$ cat src/rtl/cbuf_ctl_arbiter.sv
// Round-robin arbiter driving a dual-rail, four-phase RTZ control token into a conditional buffer.
// Define CBUF_ARB_SYNC_EN for a 2-flop ack synchroniser; otherwise a single flop is used.
module cbuf_ctl_arbiter #(
    parameter int NREQ    = 4,
    parameter int TIMEOUT = 15
) (
    input  logic            CLK,
    input  logic            RESET,
    input  logic [NREQ-1:0] req,
    input  logic [NREQ-1:0] req_bit,
    output logic [1:0]      ctl,
    input  logic            ctl_ack,
    output logic [NREQ-1:0] gnt,
    output logic            busy,
    output logic            err
);

    localparam int IW = $clog2(NREQ);
    localparam logic [7:0] TO_LIM = 8'(TIMEOUT);

    typedef enum logic [1:0] {IDLE, DRIVE, RTZ, DONE} state_t;

    state_t        state;
    logic [IW-1:0] last;
    logic [IW-1:0] win;
    logic [7:0]    cnt;
    logic          ack_s;

    // ---- ack synchroniser stage ----
`ifdef CBUF_ARB_SYNC_EN
    logic ack_p0;
    logic ack_p1;

    always_ff @(posedge CLK or negedge RESET) begin
        if (!RESET) begin
            ack_p0 <= 1'b0;
            ack_p1 <= 1'b0;
        end else begin
            ack_p0 <= ctl_ack;
            ack_p1 <= ack_p0;
        end
    end

    assign ack_s = ack_p1;
`else
    logic ack_p0;

    always_ff @(posedge CLK or negedge RESET) begin
        if (!RESET) begin
            ack_p0 <= 1'b0;
        end else begin
            ack_p0 <= ctl_ack;
        end
    end

    assign ack_s = ack_p0;
`endif

    // Search upward from the slot after the last winner, wrapping.
    logic [IW-1:0] pick;
    logic [IW-1:0] idx;
    logic          found;

    always_comb begin
        pick  = '0;
        idx   = '0;
        found = 1'b0;
        for (int k = 1; k <= NREQ; k++) begin
            idx = IW'((int'(last) + k) % NREQ);
            if (!found && req[idx]) begin
                found = 1'b1;
                pick  = idx;
            end
        end
    end

    // ---- handshake FSM stage ----
    always_ff @(posedge CLK or negedge RESET) begin
        if (!RESET) begin
            state <= IDLE;
            ctl   <= 2'b00;
            gnt   <= '0;
            busy  <= 1'b0;
            err   <= 1'b0;
            cnt   <= '0;
            last  <= IW'(NREQ - 1);
            win   <= '0;
        end else begin
            case (state)
                IDLE: begin
                    gnt <= '0;
                    if (found) begin
                        win   <= pick;
                        ctl   <= req_bit[pick] ? 2'b10 : 2'b01;
                        cnt   <= '0;
                        busy  <= 1'b1;
                        state <= DRIVE;
                    end else begin
                        busy <= 1'b0;
                    end
                end
                DRIVE: begin
                    if (ack_s) begin
                        ctl   <= 2'b00;
                        cnt   <= '0;
                        state <= RTZ;
                    end else if (cnt == TO_LIM) begin
                        err   <= 1'b1;
                        ctl   <= 2'b00;
                        cnt   <= '0;
                        busy  <= 1'b0;
                        state <= IDLE;
                    end else begin
                        cnt <= cnt + 8'd1;
                    end
                end
                RTZ: begin
                    if (!ack_s) begin
                        gnt   <= {{(NREQ-1){1'b0}}, 1'b1} << win;
                        last  <= win;
                        cnt   <= '0;
                        state <= DONE;
                    end else if (cnt == TO_LIM) begin
                        err   <= 1'b1;
                        cnt   <= '0;
                        busy  <= 1'b0;
                        state <= IDLE;
                    end else begin
                        cnt <= cnt + 8'd1;
                    end
                end
                DONE: begin
                    // One dead cycle lets the winner drop req before the next arbitration.
                    gnt   <= '0;
                    busy  <= 1'b0;
                    state <= IDLE;
                end
                default: begin
                    state <= IDLE;
                end
            endcase
        end
    end

endmodule

$ cat config.mk
export PLATFORM = asap7
export DESIGN_NAME = cbuf_ctl_arbiter
export DESIGN_NICKNAME = d
export VERILOG_FILES = /design/src/rtl/cbuf_ctl_arbiter.sv
export SDC_FILE = /design/constraint.sdc
export NUM_CORES = 1
export LEC_CHECK = 0
export BUFFER_PORTS_ARGS = -buffer_cell BUFx2_ASAP7_75t_R
export CAP_MARGIN = 25
export CORE_MARGIN = 1
export CORE_UTILIZATION = 40
export CORNER = TC
export CTS_BUF_LIST = BUFx2_ASAP7_75t_R BUFx4_ASAP7_75t_R BUFx8_ASAP7_75t_R
export CTS_CLUSTER_DIAMETER = 20
export DETAILED_ROUTE_END_ITERATION = 12
export GPL_TIMING_DRIVEN = 0
export HOLD_SLACK_MARGIN = 2.0
export PLACE_DENSITY = 0.59
export REMOVE_ABC_BUFFERS = 1
export SLEW_MARGIN = 20
export SYNTH_ARGS = -nofsm -noshare
export SYNTH_HDL_FRONTEND = slang
export SYNTH_SLANG_ARGS = --single-unit
$ cat constraint.sdc
# times in ps, capacitances in fF
create_clock -name CLK -period 695 [get_ports CLK]
set_input_delay 0 -clock CLK [delete_from_list [all_inputs] [get_ports CLK]]
set_output_delay 0 -clock CLK [all_outputs]
set_load 1 [all_outputs]
==> metrics, run 1 <==
Die W 8.95 µm; startpoint type of the worst setup path register; cells along the critical path OR4x2 -> OR3x2 -> AOI21x1 -> NOR2x1 -> AO221x2 -> BUFx2; category of the most critical setup path register to register; maximum frequency from static timing analysis 3530 MHz; min cycle time layout 283 ps; power consumption 0.155 mW; first element of the critical path cnt[1]; Reg power frac 0.392; IO Pins 19; Detail Route Antenna Nets 0; Setup Total Neg Slack 0 ps; post-route clock period utilization 0.407; Area growth syn-to-layout 23.8%; number of cells produced by synthesis 134; status finished clean; post-detailed-route DRC marker count 0; dominant cell type by area after synthesis DFFASRHQNx1_ASAP7_75t_R; via-per-instance ratio 5.86; unrepaired setup endpoints after global routing no; number of buffers inserted to repair setup after CTS 0; share of the synthesized area in the top cell type 0.451; number of gates given a new drive strength after cts 0; number of buffers added on ports 18; worst slack after detailed placement 429 ps; critical path capture point type register; data required time of the critical path 748 ps; dominant register cell in the synthesized netlist DFFASRHQNx1_ASAP7_75t_R; buffer cell driving the clock tree root BUFx2_ASAP7_75t_R; Layout Nets 200; hold buffer count at CTS 12; ranking of synthesized cells by area DFFASRHQNx1_ASAP7_75t_R (45%), AO21x1_ASAP7_75t_R (5.4%), NAND2x1_ASAP7_75t_R (5.0%), AND2x2_ASAP7_75t_R (4.5%), INVx1_ASAP7_75t_R (3.8%); PnR worst setup slack 412 ps; area of the core region 46.7 µm²; Yosys Warn Count 1; fraction of power consumed by the clock network 0.108; fillcell total 253; final core utilization 0.513; asr flop ratio synth 1.00; share of total power in combinational logic 0.501; Final Max Tran Viols 0; placer's final routability congestion estimate 0.503; distinct cell type count of the synthesized netlist 28; maximum clock skew at final layout 4.77 ps; Yosys reg bits 23; share of final-layout standard cells stronger than drive strength 1 0.319; leakage dissipation 15.2 nW; vias 1395; CTS sink count 23; clock tree buffer depth 2; number of global-route vias before repair 1287; switching share of power 0.420; slew at the pin closest to its max-slew limit 105 ps; total internal power 0.0900 mW; Inserted Diodes 0; data arrival time of the critical path 336 ps; slowest stage delay, CP 84 ps; top cells by count, synth DFFASRHQNx1_ASAP7_75t_R (23), INVx1_ASAP7_75t_R (17), AO21x1_ASAP7_75t_R (12); Core Rows 25; CTS tree built; initial standard-cell utilization of the core 0.414; CP Buf/Inv Count 1; power density cells 6480 nW/µm²; post-detailed-route wirelength per cell 1.42 µm; switching power summed over all nets 0.0651 mW; die area 80.1 µm²; Skew-Pair Late Insertion Delay 49 ps; hold_ws 3.80 ps; number of max-cap violations 0; Fin. Hold Viols 0; gr ovfl total 0; per-instance average area after synthesis 0.144 µm²; Clock H-tree levels 1; kind of cell with the highest combined delay on the critical path simple AND/OR/NAND/NOR gates; maximum number of pins on one net before global-route repair 24; hpwl dp 252 µm; final setup violation count 0; first-pass GRT wire length 550 µm; TritonCTS buffer count 3; GRT Resource Usage Total 0.0536; combined area of all synthesized cells 19.3 µm²; Max transition margin 0.671; Clock Pin Slew Worst Setup and Hold Paths 40 ps; Crit Path Max Fanout 6; sequential cell area fraction in the yosys report 0.451; number of detailed-routing iterations run before antenna repair 2; Worst path slowest cell DFFASRHQNx1_ASAP7_75t_R; top-count cell post-synth DFFASRHQNx1_ASAP7_75t_R; overall die height 8.95 µm; RR Startpoint cnt[1]; total detailed-routing wirelength 338 µm; largest vdd supply drop 0.00119 V; type of the most critical hold path primary input to async pin; DRC marker count from the first detailed-route iteration 28
cell families (layout without fill, tap and decap cells):
kind of cell / after synthesis / in the layout / share of synthesized area
flops: 23 / 23 / 0.451
xor+xnor: 4 / 4 / 0.0362
compound gates: 39 / 39 / 0.226
simple gates: 46 / 46 / 0.225
buf+inv: 21 / 53 / 0.0596
other cells: 1 / 23 / 0.00226
cells in the final DEF (no fill, tap or decap), drive strengths merged, types with 6 or more instances in the layout:
master / synthesis / layout
AND2: 11 / 11
BUF: 2 / 33
AO32: 6 / 6
AO21: 13 / 13
AND3: 7 / 7
NAND2: 11 / 11
DFFASRHQN: 23 / 23
OAI21: 6 / 6
INV: 19 / 20
TIEHI: 1 / 23
flip-flops by register name (all words and copies together), names as in the netlist:
register and flops:
gnt 4, ctl 2, last 2, cnt 8, busy 1, state 2
err 1, ack_p0 1, win 2
final timing paths:
check / cells past startpoint / slack [ps] / endpoint
hold reg to reg: 2 / 67 / err
setup / recovery: 6 / 412 / ctl[0]
setup reg to reg: 6 / 412 / ctl[0]
hold / removal: 4 / 4 / cnt[2]
max in group asynchronous: 4 / 631 / last[0]
min in group CLK: 4 / 10 / ctl[1]
metal layers:
| layer | vias to the layer above | global-route usage | wire, µm |
|---|---|---|---|
| M1 | 542 | - | - |
| M2 | 789 | 0.120 | 138 |
| M3 | 51 | 0.104 | 166 |
| M4 | 13 | 0.0194 | 22 |
| M5 | 0 | 0.0187 | 10 |
| M6 | 0 | 0 | 0 |
| M7 | - | 0 | 0 |
area by class of cell:
type	count	area, µm²	share of cell area
Sequential cell	23	8.72	0.364
Timing Repair Buffer	30	2.19	0.0914
Clock buffer	3	0.219	0.00914
Tap cell	50	1.46	0.0609
Tie cell	23	1.01	0.0420
Inverter	19	0.860	0.0360
Multi-Input combinational cell	89	9.42	0.394
Clock inverter	1	0.0583	0.00244
worst min-delay path, stage by stage:
cell               delay [ps]
BUFx2_ASAP7_75t_R          13
BUFx2_ASAP7_75t_R          15
BUFx2_ASAP7_75t_R          15
BUFx2_ASAP7_75t_R          51
stage by stage:
stage	cell area [µm²]	std cells
2_1_floorplan	20.0	154
3_3_place_gp	22.8	222
3_5_place_dp	22.8	222
4_1_cts	23.9	238
5_1_grt	23.9	238
6_report	23.9	238
power groups by stage:
stage | sequential [mW] | combinational, mW | clock, mW
after CTS | 0.0608 | 0.0780 | 0.0175
after floorplan | 0.0599 | 0.0622 | 0
final | 0.0607 | 0.0777 | 0.0167
after global routing | 0.0618 | 0.0819 | 0.0183
after global placement | 0.0616 | 0.0739 | 0
after detailed placement | 0.0619 | 0.0748 | 0
No activity file was read; power rests on OpenSTA's default activity.
==> run 2: changes to the inputs <==
==> constraint.sdc (replaced) <==
# times in ps, capacitances in fF
create_clock -name CLK -period 280 [get_ports CLK]
set_input_delay 0 -clock CLK [delete_from_list [all_inputs] [get_ports CLK]]
set_output_delay 0 -clock CLK [all_outputs]
set_load 1 [all_outputs]
==> run 2 against run 1 <==
- combinational power grew 140%
- flip-flop and latch count unchanged
- clock power is 150% higher
- critical path depth shrank 1
- wire length unchanged
- register-to-register slack got worse by 400 ps
- via count grew 0.43%
- global-route usage barely moved
- worst hold slack about the same
- sequential power grew 150%
- design area grew 0.30%
- die area stayed put
- critical path type unchanged
- largest cell class unchanged
==> metrics, run 2 (same netlist as run 1, synthesis figures left out) <==
detailed-routing wirelength on M2 139 µm; power consumption 0.382 mW; unrepaired setup endpoints after global routing no; IO Pins 19; data required time of the critical path 314 ps; final setup violation count 0; Layout Cells excl Fill 239; Setup Total Neg Slack 0 ps; hold buffer count at CTS 13; biggest registers after layout cnt: 8 flops, gnt: 4 flops; fraction of power consumed by the clock network 0.108; number of gates given a new drive strength after cts 0; most frequent standard cell in the layout excluding fill and tap cells BUFx2_ASAP7_75t_R; die area 80.1 µm²; maximum frequency from static timing analysis 3690 MHz; min cycle time layout 271 ps; CP Buf/Inv Count 0; category of the most critical setup path register to register; switching share of power 0.421; Largest Register cnt; Inserted Diodes 0; share of total power in combinational logic 0.497; maximum clock skew at final layout 4.85 ps; Clock Pin Slew Worst Setup and Hold Paths 40 ps; Crit Path Max Fanout 10; total detailed-routing wirelength 338 µm; DP Area 22.8 µm²; post-route clock period utilization 0.967; fillcell total 253; Max transition margin 0.671; first-pass GRT wire length 547 µm; total internal power 0.221 mW; kind of cell with the highest combined delay on the critical path simple AND/OR/NAND/NOR gates; Reg power frac 0.395; DRC marker count from the first detailed-route iteration 32; slew at the pin closest to its max-slew limit 105 ps; number of buffers inserted to repair setup after CTS 0; number of flip-flops under the largest register name 8; maximum number of pins on one net before global-route repair 24; GRT Resource Usage Total 0.0534; Final Max Tran Viols 0; Skew-Pair Late Insertion Delay 49 ps; status finished clean; critical path capture point type register; type of the most critical hold path primary input to async pin; cells along the critical path OR2x2 -> OAI21x1 -> OR5x1 -> XOR2x1 -> AND2x4; hpwl dp 252 µm; hold_ws 3.76 ps; Clock H-tree levels 1; via-per-instance ratio 5.86; power density cells 15900 nW/µm²; Worst path slowest cell DFFASRHQNx1_ASAP7_75t_R; number of placed instances with taps included 222; Area growth syn-to-layout 24.1%; gr ovfl total 0; post-route design area 24.0 µm²; CTS sink count 23; overall die height 8.95 µm; top routing layer used M5; most frequent cells in the layout BUFx2_ASAP7_75t_R (34), DFFASRHQNx1_ASAP7_75t_R (23), TIEHIx1_ASAP7_75t_R (23); initial standard-cell utilization of the core 0.414; number of buffers added on ports 18; CTS tree built; final core utilization 0.514; Core Rows 25; area of the core region 46.7 µm²; number of detailed-routing iterations run before antenna repair 2; Die W 8.95 µm; Layout Nets 201; placer's final routability congestion estimate 0.503; slowest stage delay, CP 98 ps; number of global-route vias before repair 1281; Fin. Hold Viols 0; startpoint type of the worst setup path register; PnR worst setup slack 9.25 ps; post-detailed-route DRC marker count 0; largest vdd supply drop 0.00288 V; Detail Route Antenna Nets 0; worst slack after detailed placement 14.2 ps; M3 routed wirelength 165 µm; M4 routed wirelength 22 µm; post-detailed-route wirelength per cell 1.41 µm; share of final-layout standard cells stronger than drive strength 1 0.323; switching power summed over all nets 0.161 mW; number of max-cap violations 0; buffer cell driving the clock tree root BUFx2_ASAP7_75t_R; clock tree buffer depth 2; leakage dissipation 15.3 nW; vias 1401; TritonCTS buffer count 3; data arrival time of the critical path 305 ps
[run 2: cell types whose count changed in the layout (fill, tap and decap cells not counted), sizes merged]
cell and change:
BUF +1
[run 2: final timing paths]
check / from / endpoint / slack, ps / depth (start not counted)
max in group asynchronous: RESET / last[0] / 216 / 4
hold reg to reg: err / err / 67 / 2
setup / recovery: state[1] / cnt[7] / 9 / 5
hold / removal: RESET / cnt[2] / 4 / 4
setup reg to reg: state[1] / cnt[7] / 9 / 5
min in group CLK: req_bit[0] / ctl[1] / 10 / 4
[run 2: per-layer routing]
metal  track usage  up-vias
M3           0.103       48
M5          0.0187        0
M2           0.120      796
M4          0.0194       13
M1               -      544
M6               0        0
M7               0        -
[run 2: layout make-up]
cell class                      count  area, µm²  area share
Timing Repair Buffer               31       2.26      0.0942
Tie cell                           23       1.01      0.0419
Clock inverter                      1     0.0583     0.00243
Multi-Input combinational cell     89       9.42       0.392
Tap cell                           50       1.46      0.0608
Sequential cell                    23       8.72       0.363
Clock buffer                        3      0.219     0.00911
Inverter                           19      0.860      0.0358
[run 2: power by group through the flow]
stage	Sequential, mW	Combinational, mW	Clock [mW]
2_1_floorplan	0.149	0.154	0
3_3_place_gp	0.153	0.183	0
3_5_place_dp	0.154	0.186	0
4_1_cts	0.151	0.191	0.0434
5_1_grt	0.153	0.200	0.0455
6_report	0.151	0.190	0.0413
[run 2: worst register-to-register path: stages, from the launching register on]
cell,delay (ps)
DFFASRHQNx1_ASAP7_75t_R,98
OR2x2_ASAP7_75t_R,37
OAI21x1_ASAP7_75t_R,26
OR5x1_ASAP7_75t_R,59
XOR2x1_ASAP7_75t_R,16
AND2x4_ASAP7_75t_R,21
==> run 3: changes to the inputs <==
--- a/config.mk
+++ b/config.mk
@@ -10,13 +10,13 @@
 export CORE_MARGIN = 1
 export CORE_UTILIZATION = 40
 export CORNER = TC
-export CTS_BUF_LIST = BUFx2_ASAP7_75t_R BUFx4_ASAP7_75t_R BUFx8_ASAP7_75t_R
 export CTS_CLUSTER_DIAMETER = 20
 export DETAILED_ROUTE_END_ITERATION = 12
 export GPL_TIMING_DRIVEN = 0
 export HOLD_SLACK_MARGIN = 2.0
 export PLACE_DENSITY = 0.59
 export REMOVE_ABC_BUFFERS = 1
+export SETUP_SLACK_MARGIN = 15.0
 export SLEW_MARGIN = 20
 export SYNTH_ARGS = -nofsm -noshare
 export SYNTH_HDL_FRONTEND = slang
==> run 3 against run 2 <==
- first-iteration DRC count shrank 34%
- via count is 2.5% higher
- global-route usage increased by 0.12 points
- die area unchanged
- setup slack better by 13 ps
- clock-buffer cell count is 1 higher
- combinational power rose by 6%
- critical path type unchanged
- largest cell class unchanged
==> metrics, run 3 (same netlist as run 1, synthesis figures left out) <==
status finished clean; Clock H-tree levels 1; unrepaired setup endpoints after global routing no; power density cells 16600 nW/µm²; Skew-Pair Late Insertion Delay 49 ps; Layout Cells excl Fill 241; Worst path slowest cell DFFASRHQNx1_ASAP7_75t_R; TritonCTS buffer count 3; gr ovfl total 0; placer's final routability congestion estimate 0.503; min cycle time layout 258 ps; Detail Route Antenna Nets 0; Setup Total Neg Slack 0 ps; number of placed instances with taps included 222; cells along the critical path OR4x2 -> OR3x2 -> AOI21x1 -> NOR2x1 -> AO221x2; hpwl dp 252 µm; number of global-route vias before repair 1301; final core utilization 0.521; Die W 8.95 µm; critical path capture point type register; initial standard-cell utilization of the core 0.414; number of gates given a new drive strength after cts 0; Layout Nets 203; startpoint type of the worst setup path register; number of flip-flops under the largest register name 8; vias 1436; kind of cell with the highest combined delay on the critical path simple AND/OR/NAND/NOR gates; post-route design area 24.3 µm²; die area 80.1 µm²; worst slack after detailed placement 14.2 ps; GRT Resource Usage Total 0.0546; type of the most critical hold path primary input to async pin; Max transition margin 0.667; maximum frequency from static timing analysis 3880 MHz; CTS sink count 23; clock tree buffer depth 2; setup slack of the most critical reg-to-reg path 22 ps; Final Max Tran Viols 0; post-detailed-route wirelength per cell 1.42 µm; Largest Register cnt; data required time of the critical path 331 ps; Clock Pin Slew Worst Setup and Hold Paths 40 ps; power consumption 0.403 mW; slew at the pin closest to its max-slew limit 106 ps; CTS tree built; via-per-instance ratio 5.96; maximum number of pins on one net before global-route repair 24; Core Rows 25; Crit Path Max Fanout 6; PnR worst setup slack 22.2 ps; Area growth syn-to-layout 25.8%; final setup violation count 0; share of final-layout standard cells stronger than drive strength 1 0.330; post-route clock period utilization 0.921; number of buffers added on ports 18; first-pass GRT wire length 559 µm; leakage dissipation 15.8 nW; category of the most critical setup path register to register; slowest stage delay, CP 79 ps; Inserted Diodes 0; biggest registers after layout cnt: 8 flops, gnt: 4 flops; largest vdd supply drop 0.00292 V; DRC marker count from the first detailed-route iteration 21; IO Pins 19; post-detailed-route DRC marker count 0; hold_ws 2.79 ps; most frequent cells in the layout BUFx2_ASAP7_75t_R (34), DFFASRHQNx1_ASAP7_75t_R (23), TIEHIx1_ASAP7_75t_R (23); data arrival time of the critical path 309 ps; maximum clock skew at final layout 4.22 ps; DP Area 22.8 µm²; overall die height 8.95 µm; CP Buf/Inv Count 0; number of max-cap violations 0; most frequent standard cell in the layout excluding fill and tap cells BUFx2_ASAP7_75t_R; buffer cell driving the clock tree root BUFx2_ASAP7_75t_R; total detailed-routing wirelength 343 µm; area of the core region 46.7 µm²; number of detailed-routing iterations run before antenna repair 2; Fin. Hold Viols 0
[run 3: changes by cell type in the layout (fill, tap and decap cells not counted)]
| cell | change |
|---|---|
| BUFx10_ASAP7_75t_R | +1 |
| BUFx3_ASAP7_75t_R | +2 |
| INVx2_ASAP7_75t_R | -1 |
[run 3: layer usage]
| metal | up-vias | GRT usage | routed length (µm) |
|---|---|---|---|
| M7 | - | 0 | 0 |
| M6 | 0 | 0 | 0 |
| M5 | 0 | 0.0203 | 11 |
| M4 | 13 | 0.0194 | 23 |
| M3 | 56 | 0.107 | 168 |
| M2 | 820 | 0.120 | 139 |
| M1 | 547 | - | - |
[run 3: timing repair]
item / 4_1_cts / 5_1_grt
setup buffers: 1 / 1
endpoints found under the setup margin: 3 / 2
hold buffers: 13 / 0
hold endpoints to repair: 26 / 0
[run 3: worst min-delay path: cells and delay by family]
family	cells	cell delay [ps]
buf+inv	4	94
[run 3: power breakdown]
group          switching (mW)  internal [mW]
Sequential             0.0299          0.116
Clock                  0.0302         0.0261
Combinational           0.103         0.0973
[run 3: worst paths after layout]
| check | from | endpoint | cells after the start |
|---|---|---|---|
| min | RESET | cnt[2] | 4 |
| max reg2reg | cnt[0] | ctl[0] | 5 |
| min in group CLK | req_bit[0] | ctl[1] | 4 |
| min reg2reg | win[0] | win[0] | 1 |
| max in group asynchronous | RESET | last[0] | 4 |
| max | cnt[0] | ctl[0] | 5 |
[run 3: area by class of cell]
type                    instances  area [µm²]
flip-flops and latches         23        8.72
tie cells                      23        1.01
multi-input cells              89        9.42
inverters                      19       0.860
fillers                       256        22.3
well taps                      50        1.46
repair buffers                 33        2.43
clock buffers                   4       0.423
